===== src/rtl/fd_corner_collector_pkg.sv =====
// Shared widths and FSM encoding for the FAST9 corner collector.
package fd_corner_collector_pkg;
  localparam int FD_ADDR_W = 15;
  localparam int FD_PIX_W  = 8;

  typedef enum logic [1:0] {
    ST_RUN   = 2'd0,
    ST_DRAIN = 2'd1,
    ST_DONE  = 2'd2
  } fd_state_e;
endpackage


===== src/rtl/fd_corner_collector_sync_fifo.sv =====
// First-word-fall-through synchronous FIFO; push while full is legal when a pop
// happens in the same cycle.
module fd_sync_fifo #(
  parameter int WIDTH = 23,
  parameter int DEPTH = 16
) (
  input  logic             clock,
  input  logic             nReset,
  input  logic             push,
  input  logic [WIDTH-1:0] wdata,
  input  logic             pop,
  output logic [WIDTH-1:0] rdata,
  output logic             full,
  output logic             empty
);
  localparam int AW = $clog2(DEPTH);

  logic [AW:0]      wptr, rptr;
  logic [WIDTH-1:0] mem [DEPTH];

  // Extra pointer MSB tells a full ring apart from an empty one.
  assign empty = (wptr == rptr);
  assign full  = (wptr[AW] != rptr[AW]) && (wptr[AW-1:0] == rptr[AW-1:0]);
  assign rdata = mem[rptr[AW-1:0]];

  always_ff @(posedge clock or negedge nReset) begin
    if (!nReset) begin
      wptr <= '0;
      rptr <= '0;
    end else begin
      if (push) wptr <= wptr + (AW+1)'(1);
      if (pop)  rptr <= rptr + (AW+1)'(1);
    end
  end

  always_ff @(posedge clock) begin
    if (push) mem[wptr[AW-1:0]] <= wdata;
  end
endmodule


===== src/rtl/fd_corner_collector.sv =====
// Collects deduplicated FAST9 corner reports into a FIFO, streams them out and
// reports per-frame corner/drop counts once the frame has drained.
module fd_corner_collector
  import fd_corner_collector_pkg::*;
#(
  parameter int ADDR_W = FD_ADDR_W,
  parameter int PIX_W  = FD_PIX_W,
  parameter int DEPTH  = 16,
  parameter int CNT_W  = 16
) (
  input  logic              clock,
  input  logic              nReset,
  input  logic              isCorner,
  input  logic [ADDR_W-1:0] refAddr,
  input  logic [PIX_W-1:0]  refPixel,
  input  logic              frameEnd,
  output logic              outValid,
  input  logic              outReady,
  output logic [ADDR_W-1:0] outAddr,
  output logic [PIX_W-1:0]  outPixel,
  output logic              frameDone,
  output logic [CNT_W-1:0]  frameCorners,
  output logic [CNT_W-1:0]  frameDrops,
  output logic              overflow
);
  localparam int W = ADDR_W + PIX_W;

  fd_state_e         state;
  logic              last_valid;
  logic [ADDR_W-1:0] last_addr;
  logic [CNT_W-1:0]  corner_cnt, drop_cnt;
  logic              full, empty, pop, push, is_new, drop;
  logic [W-1:0]      head;

  assign pop      = !empty && outReady;
  assign is_new   = (state == ST_RUN) && isCorner && (!last_valid || refAddr != last_addr);
  assign push     = is_new && (!full || pop);
  assign drop     = is_new && full && !pop;
  assign outValid = !empty;
  // Storage is not reset, so mask the head while nothing is queued.
  assign {outAddr, outPixel} = empty ? '0 : head;

  fd_sync_fifo #(.WIDTH(W), .DEPTH(DEPTH)) u_fifo (
    .clock (clock),
    .nReset(nReset),
    .push  (push),
    .wdata ({refAddr, refPixel}),
    .pop   (pop),
    .rdata (head),
    .full  (full),
    .empty (empty)
  );

  always_ff @(posedge clock or negedge nReset) begin
    if (!nReset) begin
      state        <= ST_RUN;
      last_valid   <= 1'b0;
      last_addr    <= '0;
      corner_cnt   <= '0;
      drop_cnt     <= '0;
      frameDone    <= 1'b0;
      frameCorners <= '0;
      frameDrops   <= '0;
      overflow     <= 1'b0;
    end else begin
      case (state)
        ST_RUN: begin
          last_valid <= isCorner;
          if (isCorner) last_addr <= refAddr;
          if (push && !(&corner_cnt)) corner_cnt <= corner_cnt + CNT_W'(1);
          if (drop) begin
            overflow <= 1'b1;
            if (!(&drop_cnt)) drop_cnt <= drop_cnt + CNT_W'(1);
          end
          if (frameEnd) state <= ST_DRAIN;
        end
        ST_DRAIN: begin
          // Frame results are published on the same edge frameDone rises.
          if (empty) begin
            state        <= ST_DONE;
            frameDone    <= 1'b1;
            frameCorners <= corner_cnt;
            frameDrops   <= drop_cnt;
            corner_cnt   <= '0;
            drop_cnt     <= '0;
            overflow     <= 1'b0;
            last_valid   <= 1'b0;
          end
        end
        ST_DONE: begin
          frameDone <= 1'b0;
          state     <= ST_RUN;
        end
        default: state <= ST_RUN;
      endcase
    end
  end
endmodule


===== config.mk =====
export PLATFORM = asap7
export DESIGN_NAME = fd_corner_collector
export DESIGN_NICKNAME = d
export VERILOG_FILES = /design/src/rtl/fd_corner_collector_pkg.sv /design/src/rtl/fd_corner_collector_sync_fifo.sv /design/src/rtl/fd_corner_collector.sv
export SDC_FILE = /design/constraint.sdc
export NUM_CORES = 1
export LEC_CHECK = 0
export ABC_AREA = 1
export BUFFER_PORTS_ARGS = -buffer_cell BUFx2_ASAP7_75t_R
export CORE_ASPECT_RATIO = 1.25
export CORE_MARGIN = 1
export CORE_UTILIZATION = 44
export CORNER = WC
export DETAILED_ROUTE_END_ITERATION = 6
export PLACE_DENSITY = 0.65
export SYNTH_ARGS = -nofsm -noshare
export SYNTH_HDL_FRONTEND = slang
export SYNTH_SLANG_ARGS = --single-unit

===== constraint.sdc =====
# times in ps, capacitances in fF
create_clock -name clock -period 710 [get_ports clock]
set_input_delay 71 -clock clock [delete_from_list [all_inputs] [get_ports clock]]
set_output_delay 71 -clock clock [all_outputs]
set_load 10 [all_outputs]

==> impl_results.md, run 1 <==
- Outcome: finished clean
- Clk sink count: 462
- Synthesis Warnings: 1
- Ant diodes: 0
- Dpl cells: 3528
- Setup crit start: u_fifo.rptr[1]
- CTS Buffer Depth: 3
- Flop2flop setup slack: 75 ps
- Crit-path leading delay family: buffers and inverters
- Fin crit period: 695 ps
- Kind of critical path: register to output port
- # H-tree levels: 1
- Total global-route track usage: 9.70%
- Worst setup SP type: register
- Clk slew on worst S/H paths: 26 ps
- Crit path buf inv count: 4
- Die Ht: 37.2 µm
- Clock latency on the worst-skew pair: 146 ps
- Synthesized area per cell: 0.136 µm²
- GR Overflow Total: 0
- Unique masters post-synth: 32
- First-pass DRT Iterations: 4
- Drc violations: 0
- Total Neg Setup Slack: 0 ps
- Fmax: 1440 MHz
- Leakage: 4850 nW
- Die width: 30.2 µm
- Cts bufs inserted: 26
- Overall Power: 3.78 mW
- Post-Syn Area: 436 µm²
- Setup Slack @ Placement: 92.2 ps
- Worst hold path type: primary input to register
- RSZ-0062 raised after global routing: yes
- Num rows: 130
- Top area cells in the synthesized netlist: DFFHQNx1 (25%), NAND3x1 (14%), OAI21x1 (11%)
- Worst R2R End: u_fifo.mem[14][2]
- PortBufs: 85
- Area Growth Syn to Fin: 3.46%
- Worst-path cell chain: BUFx6f, INVx4, BUFx10, AO21x1, AO21x1, OA21x2, AOI21x1, OAI21x1, AOI21x1, BUFx2
- Worst Path Max Fanout: 31
- Fin nets: 3270
- FF+latch area: 143 µm²
- Max VDD drop: 3930 µV
- FF+latch count, synth: 462
- Die ar.: 1120 µm²
- Drt wl/cell: 2.51 µm
- Initial Utilization: 44.2%
- Area leader, netlist: DFFHQNx1
- Slowest CP cell: DFFASRHQNx1
- Core Region: 986 µm²
- Pwr/cell area: 8370 nW/µm²
- Fillcell total: 4876
- Worst Setup Slack, final: 15.5 ps
- Slowest cell delay on critical path: 94 ps
- Final hold violation count: 0
- Root buf cell: BUFx8
- First-pass GRT wire length: 13.9 mm
- Routed WL: 9.02 mm
- Vias post-DR: 27000
- Initial DRC Count: 365
- Antenna-violating nets left: 0
- Reg2reg start: last_addr[5]
- Req. time, crit path: 639 ps
- Pin count of the biggest net entering global routing: 95
- Via density: 7.53
- Post-synth top area share: 24.6%
- Slew margin rel.: 21.3%
- RePlAce Congestion: 0.551
- Worst Tran Pin Value: 252 ps
- DPL Wire Length: 5.41 mm
- Setup crit end kind: output port
- Vias in the first global route: 24500
- Io pins: 86
- CTS tree: built
- Fraction of layout cells with a size suffix above 1: 22.2%
- Setup-violating endpoint count in the final report: 0
- Area of the multi-input gates: 243 µm²
- Post-synthesis cell count: 3209
- Final Slew Violations: 0
- Max Clock Skew: 17.7 ps
- Max-cap violation count: 0
- Crit share post-route: 97.8%
- Non-Filler Instances: 3588
- Sequential share of the synthesized area: 32.8%
- Worst path depth: 10
- Critical Path Sink: outAddr[13]
- Critical Path AT: 624 ps
- Worst-case reg-to-reg path depth: 10
-- layer usage --
layer	global-route usage (%)	up-vias	routed length (µm)	share of wire, %
M1	-	10200	-	-
M3	21.9	1099	4810	53
M7	0	-	0	0
M5	1.03	0	103	1.1
M2	22.5	15600	3440	38
M4	1.18	101	665	7.4
M6	0	0	0	0
-- cell type report --
class	count	area share, %
clock inverters	7	0.191
well taps	326	2.11
clock buffers	41	2.35
flip-flops and latches	462	31.7
tie cells	94	0.911
inverters	457	4.52
repair buffers	208	4.38
multi-input cells	1992	53.8
repair inverters	1	0.0129
-- worst register-to-register path, stage by stage, from the launching register on --
cell	delay, ps
DFFASRHQNx1	116
XOR2x1	51
NAND2x1	26
NOR2x1	22
NAND2x1	26
OAI21x1	35
BUFx2	69
NOR3x1	96
BUFx5	100
NAND3x1	43
NAND2x2	21
-- where the power goes --
group	total [mW]	internal [mW]	switching [mW]
clock	0.470	0.248	0.221
combinational	2.10	0.722	1.38
sequential	1.21	1.08	0.131
-- layout by cell type, fill, tap and decap left out, drive strengths merged --
cell,n
AO21,281
DFFHQN,368
XNOR2,18
OR3,1
NOR3,7
AOI21,95
AND5,1
OR2,1
INV,464
BUF,249
AOI22,28
AND2,14
TIEHI,94
OA21,73
AND4,1
NAND3,371
CKINVDC,1
XOR2,36
NAND2,520
OAI21,429
NOR2,89
AND3,27
DFFASRHQN,94
-- worst min-delay path by stage --
stage / slack [ps] / cells past startpoint / start / endpoint
finish: 5 / 4 / isCorner / last_valid
global route: 7 / 4 / isCorner / last_valid
CTS: 6 / 4 / isCorner / last_valid
detailed placement: 88 / 1 / last_valid / last_valid
global placement: 87 / 1 / corner_cnt[14] / corner_cnt[14]
floorplan: 43 / 0 / nReset / corner_cnt[0]
-- repair_timing --
item / 4_1_cts / 5_1_grt
hold endpoints to repair: 45 / 0
setup buffers: 4 / 2
cloned: 1 / 0
setup endpoints to repair: 24 / 23
hold buffers: 5 / 0
-- metrics by stage --
stage / area, µm² / util, % / hold WS (ps)
finish: 451 / 45.8 / 5.37
floorplan: 440 / - / 42.8
global route: 451 / 45.8 / 7.00
CTS: 450 / 45.7 / 5.62
detailed placement: 438 / 44.4 / 88.0
global placement: 438 / 44.4 / 87.0
-- registers in the layout, indices dropped and copies added (netlist names) --
signal,count
state,2
u_fifo.mem,368
frameDone,1
u_fifo.rptr,5
drop_cnt,16
frameDrops,16
last_valid,1
overflow,1
last_addr,15
u_fifo.wptr,5
corner_cnt,16
frameCorners,16
-- cells by family (layout without fill, tap and decap cells) --
kind of cell,after synthesis,count (layout),share of synthesized area [%]
compound gates,906,906,22.3
buf+inv,754,714,11.5
xor+xnor,54,54,2.03
other cells,1,94,0.0100
simple gates,1032,1032,31.4
flops,462,462,32.8
-- synth_stat cells --
| cell | n |
|---|---|
| XOR2x1 | 12 |
| OA21x2 | 73 |
| XNOR2x2 | 18 |
| AND2x2 | 14 |
| AO21x1 | 281 |
| TIEHIx1 | 1 |
| NAND3x1 | 371 |
| INVx1 | 456 |
| NOR2x1 | 88 |
| BUFx12f | 33 |
| AND5x1 | 1 |
| INVx2 | 1 |
| AOI22x1 | 28 |
| AND3x1 | 27 |
| BUFx2 | 200 |
| AOI21x1 | 95 |
| BUFx6f | 12 |
| OR3x1 | 1 |
| NAND2x2 | 324 |
| XOR2x2 | 24 |
| NOR2x2 | 1 |
| DFFASRHQNx1 | 94 |
| BUFx4 | 5 |
| NAND2x1 | 196 |
| AND4x1 | 1 |
| BUFx3 | 41 |
| BUFx4f | 2 |
| NOR3x1 | 7 |
| DFFHQNx1 | 368 |
| BUFx10 | 4 |
| OR2x2 | 1 |
| OAI21x1 | 429 |
Note: power is estimated with default switching activity, not from simulation.
==> inputs of run 2 (changes only) <==
--- a/config.mk
+++ b/config.mk
@@ -6,13 +6,14 @@
 export NUM_CORES = 1
 export LEC_CHECK = 0
 export ABC_AREA = 1
-export BUFFER_PORTS_ARGS = -buffer_cell BUFx2_ASAP7_75t_R
+export BUFFER_PORTS_ARGS = -buffer_cell BUFx4_ASAP7_75t_R
 export CORE_ASPECT_RATIO = 1.25
 export CORE_MARGIN = 1
 export CORE_UTILIZATION = 44
 export CORNER = WC
 export DETAILED_ROUTE_END_ITERATION = 6
 export PLACE_DENSITY = 0.65
+export RECOVER_POWER = 50
 export SYNTH_ARGS = -nofsm -noshare
 export SYNTH_HDL_FRONTEND = slang
 export SYNTH_SLANG_ARGS = --single-unit
==> run 2 against run 1 <==
Against the previous run:
- the flow now finishes with violations (slew limit)
- clock power increased by 1%
- non-clock buffer count is 4 lower
- die area unchanged
- wire length about the same
- total power up 0.38%
- sequential share of layout area down 0.057 points
- worst hold slack better by 9.5 ps
- utilization rose by 0.083 points
- via count shrank 1.2%
- critical endpoint is now outAddr[8]
==> impl_results.md, run 2 (synthesized netlist as in run 1, its figures left out) <==
- Worst hold path type: primary input to register
- Antenna-violating nets left: 0 (unchanged)
- Int Pwr: 2.06 mW (+0.79%)
- Total Neg Setup Slack: 0 ps (unchanged)
- Comb power frac: 55.6% (about the same)
- Overall Power: 3.79 mW (+0.38%)
- Vias in the first global route: 24200 (-1.1%)
- Most frequent cells in the layout: INVx1 (446), OAI21x1 (429), NAND3x1 (371), DFFHQNx1 (368), NAND2x2 (324)
- Slew margin rel.: -22.8% (-44 points)
- Crit share post-route: 96.6% (-1.2 points)
- Sequential power share: 31.9% (about the same)
- Leakage: 4870 nW (+0.51%)
- Total global-route track usage: 9.66% (-0.034 points)
- Drc violations: 0 (unchanged)
- Initial Utilization: 44.2% (unchanged)
- Max VDD drop: 4870 µV (+24%)
- Die width: 30.2 µm (unchanged)
- Outcome: complete, but fails checks
- Routed WL: 9.01 mm (about the same)
- Final hold violation count: 0 (unchanged)
- Req. time, crit path: 639 ps (about the same)
- Die Ht: 37.2 µm (unchanged)
- Clock share of power: 12.6% (+0.2 points)
- FF+latch area: 143 µm² (unchanged)
- Worst-path cell chain: BUFx3, INVx4, BUFx6f, AO21x1, AO21x1, OA21x2, AOI21x1, OAI21x1, AOI21x1, BUFx4
- First-pass DRT Iterations: 6 (+2)
- RSZ-0062 raised after global routing: no
- Commonest non-fill, non-tap cell in the layout: INVx1
- Die ar.: 1120 µm² (unchanged)
- Fin nets: 3267 (-0.092%)
- Clock latency on the worst-skew pair: 143 ps (-3 ps)
- Pwr/cell area: 8390 nW/µm² (+0.20%)
- Final Slew Violations: 59 (+59)
- Area of the multi-input gates: 243 µm² (about the same)
- Largest register FFs: 368 (unchanged)
- Max Clock Skew: 15.7 ps (-2.01 ps)
- Fmax: 1460 MHz (+1.2%)
- Worst Tran Pin Value: 393 ps (+141 ps)
- First-pass GRT wire length: 13.8 mm (-0.85%)
- RePlAce Congestion: 0.546 (-0.91%)
- Critical Path AT: 615 ps (-8 ps)
- Ant diodes: 0 (unchanged)
- Area Growth Syn to Fin: 3.64%
- Switching Share: 45.5% (-0.22 points)
- Slowest CP cell: DFFASRHQNx1
- Io pins: 86 (unchanged)
- Fraction of layout cells with a size suffix above 1: 22.1% (-0.10 points)
- Via density: 7.44 (-1.1%)
- Fin crit period: 686 ps (-8.31 ps)
- Slowest cell delay on critical path: 87 ps (-7 ps)
- DPL Wire Length: 5.44 mm (+0.60%)
- Psw: 1.73 mW (-0.10%)
- Setup crit end kind: output port
- Worst Path Max Fanout: 30 (-3.2%)
- Clk sink count: 462 (unchanged)
- Setup-violating endpoint count in the final report: 0 (unchanged)
- GR Overflow Total: 0 (unchanged)
- Fillcell total: 4930 (+1.1%)
- # H-tree levels: 1 (unchanged)
- Root buf cell: BUFx8
- Max-cap violation count: 0 (unchanged)
- Cts bufs inserted: 27 (+3.8%)
- Initial DRC Count: 356 (-2.5%)
- Vias post-DR: 26700 (-1.2%)
- Num rows: 130 (unchanged)
- CTS tree: built
- Worst setup SP type: register
- Pin count of the biggest net entering global routing: 95 (unchanged)
- Kind of critical path: register to output port
- Failing checks: slew limit
- Core Region: 986 µm² (unchanged)
- CTS Buffer Depth: 3 (unchanged)
- PortBufs: 85 (unchanged)
- Drt wl/cell: 2.51 µm (about the same)
- Clk slew on worst S/H paths: 25 ps (about the same)
-- run 2: changes by cell type in the layout (fill, tap and decap cells not counted), sizes merged --
cell,change
INV,+1
CKINVDC,+1
BUF,-5
-- run 2: final cells by class --
cell class | count | share of cell area (%)
Sequential cell | 462 | 31.6
Timing Repair inverter | 1 | 0.0129
Clock buffer | 40 | 2.37
Timing Repair Buffer | 204 | 4.47
Multi-Input combinational cell | 1992 | 53.7
Clock inverter | 9 | 0.258
Inverter | 457 | 4.51
Tap cell | 326 | 2.10
Tie cell | 94 | 0.910
-- run 2: worst paths after layout --
path | start | end | slack [ps] | cells after the start
worst max-delay path | u_fifo.rptr[1] | outAddr[8] | 24 | 10
worst min-delay path | refPixel[1] | u_fifo.mem[0][1] | 15 | 3
min in group asynchronous | nReset | last_addr[0] | 66 | 4
worst min register to register | corner_cnt[14] | corner_cnt[14] | 87 | 1
max in group asynchronous | nReset | corner_cnt[0] | 521 | 4
worst max register to register | last_addr[12] | u_fifo.mem[14][1] | 30 | 10
-- run 2: timing repair --
action,CTS,global route
endpoints found under the setup margin,23,18
setup buffers,3,0
cloned,1,0
hold buffers,5,0
hold endpoints to repair,37,0
-- run 2: worst max-delay path, delay by kind of cell (launching register included) --
| family | cells | cell delay (ps) |
|---|---|---|
| buf+inv | 4 | 198 |
| flops | 1 | 87 |
| compound gates | 6 | 171 |
-- run 2: layer usage --
layer	up-vias	part of all wire, %	wire length (µm)	GRT usage (%)
M1	10200	-	-	-
M2	15400	38	3460	22.5
M3	1038	53	4800	21.6
M4	85	7.1	643	1.22
M5	0	1.3	115	1.11
M6	0	0	0	0
M7	-	0	0	0
-- run 2: through the flow --
stage	std cells	hold WS, ps	setup slack (ps)	cell area [µm²]	util (%)
floorplan	3302	42.8	131	440	-
global placement	3527	87.3	104	440	44.7
detailed placement	3527	87.3	101	440	44.7
CTS	3585	3.93	0.701	453	46.0
global route	3585	4.55	0.432	452	45.9
finish	3585	14.9	23.8	452	45.9
-- run 2: power groups by stage --
stage	clock, mW	sequential, mW	combinational (mW)
global placement	0	1.23	2.10
global route	0.498	1.22	2.20
finish	0.476	1.21	2.11
CTS	0.482	1.21	2.13
detailed placement	0	1.23	2.11
floorplan	0	1.21	1.86
==> inputs of run 3 (changes only) <==
==> constraint.sdc (replaced) <==
# times in ps, capacitances in fF
create_clock -name clock -period 790 [get_ports clock]
set_input_delay 79 -clock clock [delete_from_list [all_inputs] [get_ports clock]]
set_output_delay 79 -clock clock [all_outputs]
set_load 10 [all_outputs]
==> run 3 against run 2 <==
Against the previous run:
- the run still ends with slew limit unresolved
- total power fell by 11%
- setup slack got worse by 17 ps
- utilization fell by 0.20 points
- sequential power fell by 9.9%
- die area did not move
- sequential cell count did not move
- count of clock-buffer cells in the layout fell by 2
- non-clock buffer count fell by 10
- sequential share of layout area rose by 0.14 points
- critical path type unchanged
- critical endpoint is now outAddr[2]
==> impl_results.md, run 3 (synthesized netlist as in run 1, its figures left out) <==
- Die ar.: 1120 µm² (unchanged)
- Psw: 1.55 mW (-10%)
- Worst Path Max Fanout: 55 (+83%)
- Via density: 7.52 (+1.0%)
- Vias in the first global route: 24200 (-0.045%)
- Clock latency on the worst-skew pair: 145 ps (+2 ps)
- Total global-route track usage: 9.64% (-0.022 points)
- Worst-path cell chain: BUFx2, NOR2x1, BUFx10, AOI22x1, AO21x1, AO21x1, AOI21x1, BUFx4
- Area Growth Syn to Fin: 3.19%
- Worst hold path type: primary input to register
- Most frequent cells in the layout: INVx1 (448), OAI21x1 (429), NAND3x1 (371), DFFHQNx1 (368), NAND2x2 (320)
- M2 wire length: 3.48 mm (+0.46%)
- Die Ht: 37.2 µm (unchanged)
- Detail Route M3 WL: 4.67 mm (-2.5%)
- Num rows: 130 (unchanged)
- Largest register FFs: 368 (unchanged)
- Initial DRC Count: 389 (+9.3%)
- Total Neg Setup Slack: 0 ps (unchanged)
- Setup crit start: u_fifo.rptr[0]
- Critical Path Most Common Cell: AO21x1
- Fin nets: 3256 (-0.34%)
- Slowest cell delay on critical path: 130 ps (+43 ps)
- Clk slew on worst S/H paths: 28 ps (+3 ps)
- Core Util, Final: 45.7% (-0.20 points)
- PortBufs: 85 (unchanged)
- Failing checks: slew limit
- Root buf cell: BUFx8
- Worst-case reg-to-reg path depth: 9 (-1)
- Setup crit end kind: output port
- Sequential power share: 32.2% (+0.3 points)
- Max Clock Skew: 17.3 ps (+1.58 ps)
- Max VDD drop: 3240 µV (-34%)
- Critical Path Sink: outAddr[2]
- Int Pwr: 1.83 mW (-11%)
- Kind of critical path: register to output port
- Fin crit period: 783 ps
- Vias post-DR: 26900 (+0.71%)
- Initial Utilization: 44.2% (unchanged)
- Flop2flop setup slack: 23 ps (-7 ps)
- First-pass GRT wire length: 13.8 mm (about the same)
- Slowest CP cell: DFFASRHQNx1
- Core Region: 986 µm² (unchanged)
- Req. time, crit path: 711 ps (+72 ps)
- Leakage: 4830 nW (-0.81%)
- Overall Power: 3.39 mW (-11%)
- Final hold violation count: 0 (unchanged)
- Switching Share: 45.7% (+0.22 points)
- Pin count of the biggest net entering global routing: 76 (-20%)
- Routed WL: 8.99 mm (-0.32%)
- Antenna-violating nets left: 0 (unchanged)
- Worst setup SP type: register
- Fraction of layout cells with a size suffix above 1: 21.6% (-0.45 points)
- Outcome: complete, but fails checks
- Worst Tran Pin Value: 519 ps (+126 ps)
- Pwr/cell area: 7530 nW/µm² (-10%)
- Commonest non-fill, non-tap cell in the layout: INVx1
- Slew margin rel.: -62.2% (-39 points)
- First-pass DRT Iterations: 4 (-2)
- DPL Wire Length: 5.36 mm (-1.4%)
- Die width: 30.2 µm (unchanged)
- CTS tree: built
- M4 wire len: 670 µm (+4.2%)
- Ant diodes: 0 (unchanged)
- Drt wl/cell: 2.51 µm (about the same)
- RePlAce Congestion: 0.547 (+0.13%)
- Setup-violating endpoint count in the final report: 0 (unchanged)
- Clock share of power: 12.3% (-0.3 points)
- Reg2reg start: u_fifo.rptr[0]
- Clk sink count: 462 (unchanged)
- Io pins: 86 (unchanged)
- GR Overflow Total: 0 (unchanged)
- Setup Slack @ Placement: 131 ps (+30.4 ps)
- Comb power frac: 55.5% (about the same)
- Crit share post-route: 99.1%
- Cts bufs inserted: 26 (-3.7%)
- Worst Setup Slack, final: 6.92 ps (-16.9 ps)
- Fmax: 1280 MHz
- Drc violations: 0 (unchanged)
- Worst R2R End: u_fifo.mem[4][3]
- Max-cap violation count: 0 (unchanged)
- Final Slew Violations: 46 (-22%)
- Critical Path AT: 704 ps (+89 ps)
- CTS Buffer Depth: 3 (unchanged)
- # H-tree levels: 1 (unchanged)
-- run 3: changes by cell type in the layout (fill, tap and decap cells not counted), moves of 2 or more --
cell / before / now
BUFx4f: 9 / 1
BUFx5: 20 / 14
INVx4: 6 / 11
BUFx4: 47 / 51
INVx3: 8 / 4
NAND2x1: 196 / 200
NAND2x2: 324 / 320
INVx2: 4 / 1
BUFx3: 19 / 21
INVx1: 446 / 448
-- run 3: worst min path at each step --
stage / from / endpoint / slack (ps) / cells past startpoint
after floorplan: nReset / corner_cnt[0] / 51 / 0
after global placement: corner_cnt[14] / corner_cnt[14] / 87 / 1
after detailed placement: corner_cnt[14] / corner_cnt[14] / 87 / 1
final: refPixel[6] / u_fifo.mem[15][6] / 22 / 3
after global routing: refPixel[5] / u_fifo.mem[15][5] / 14 / 3
after CTS: nReset / last_addr[8] / 1 / 3
-- run 3: per-layer routing --
layer	part of all wire, %	GRT usage, %
M7	0	0
M3	52	21.1
M5	1.8	1.43
M2	39	22.9
M6	0	0
M4	7.5	1.11
-- run 3: critical path: cells and delay by family, from the launching register on --
kind | cells | cell delay (ps)
buffers and inverters | 3 | 198
AOI/OAI and AO/OA | 4 | 148
DFF | 1 | 130
and+or+nand+nor | 1 | 35
-- run 3: area by class of cell --
type / count / area [µm²]
multi-input cells: 1992 / 243
well taps: 326 / 9.51
clock buffers: 38 / 10.2
inverters: 457 / 20.4
fillers: 4903 / 536
clock inverters: 10 / 1.31
flip-flops and latches: 462 / 143
tie cells: 94 / 4.11
repair buffers: 194 / 18.8
repair inverters: 1 / 0.0583
-- run 3: timing repair --
item                                   in CTS  in global routing
hold buffers                                6                  1
endpoints found under the hold margin      47                  3
setup endpoints to repair                  20                 19
cloned                                      1                  0
setup buffers                               1                  3
-- run 3: power by group through the flow --
stage | Combinational (mW) | Sequential, mW | Clock, mW
2_1_floorplan | 1.67 | 1.09 | 0
3_3_place_gp | 1.88 | 1.11 | 0
3_5_place_dp | 1.89 | 1.11 | 0
4_1_cts | 1.89 | 1.09 | 0.421
5_1_grt | 1.97 | 1.10 | 0.438
6_report | 1.88 | 1.09 | 0.417
-- run 3: per-stage QoR --
stage / instance area [µm²] / hold WS [ps] / instances
floorplan: 440 / 50.8 / 3302
global placement: 439 / 86.9 / 3514
detailed placement: 439 / 87.2 / 3514
CTS: 451 / 1.14 / 3570
global route: 450 / 14.1 / 3574
finish: 450 / 21.7 / 3574
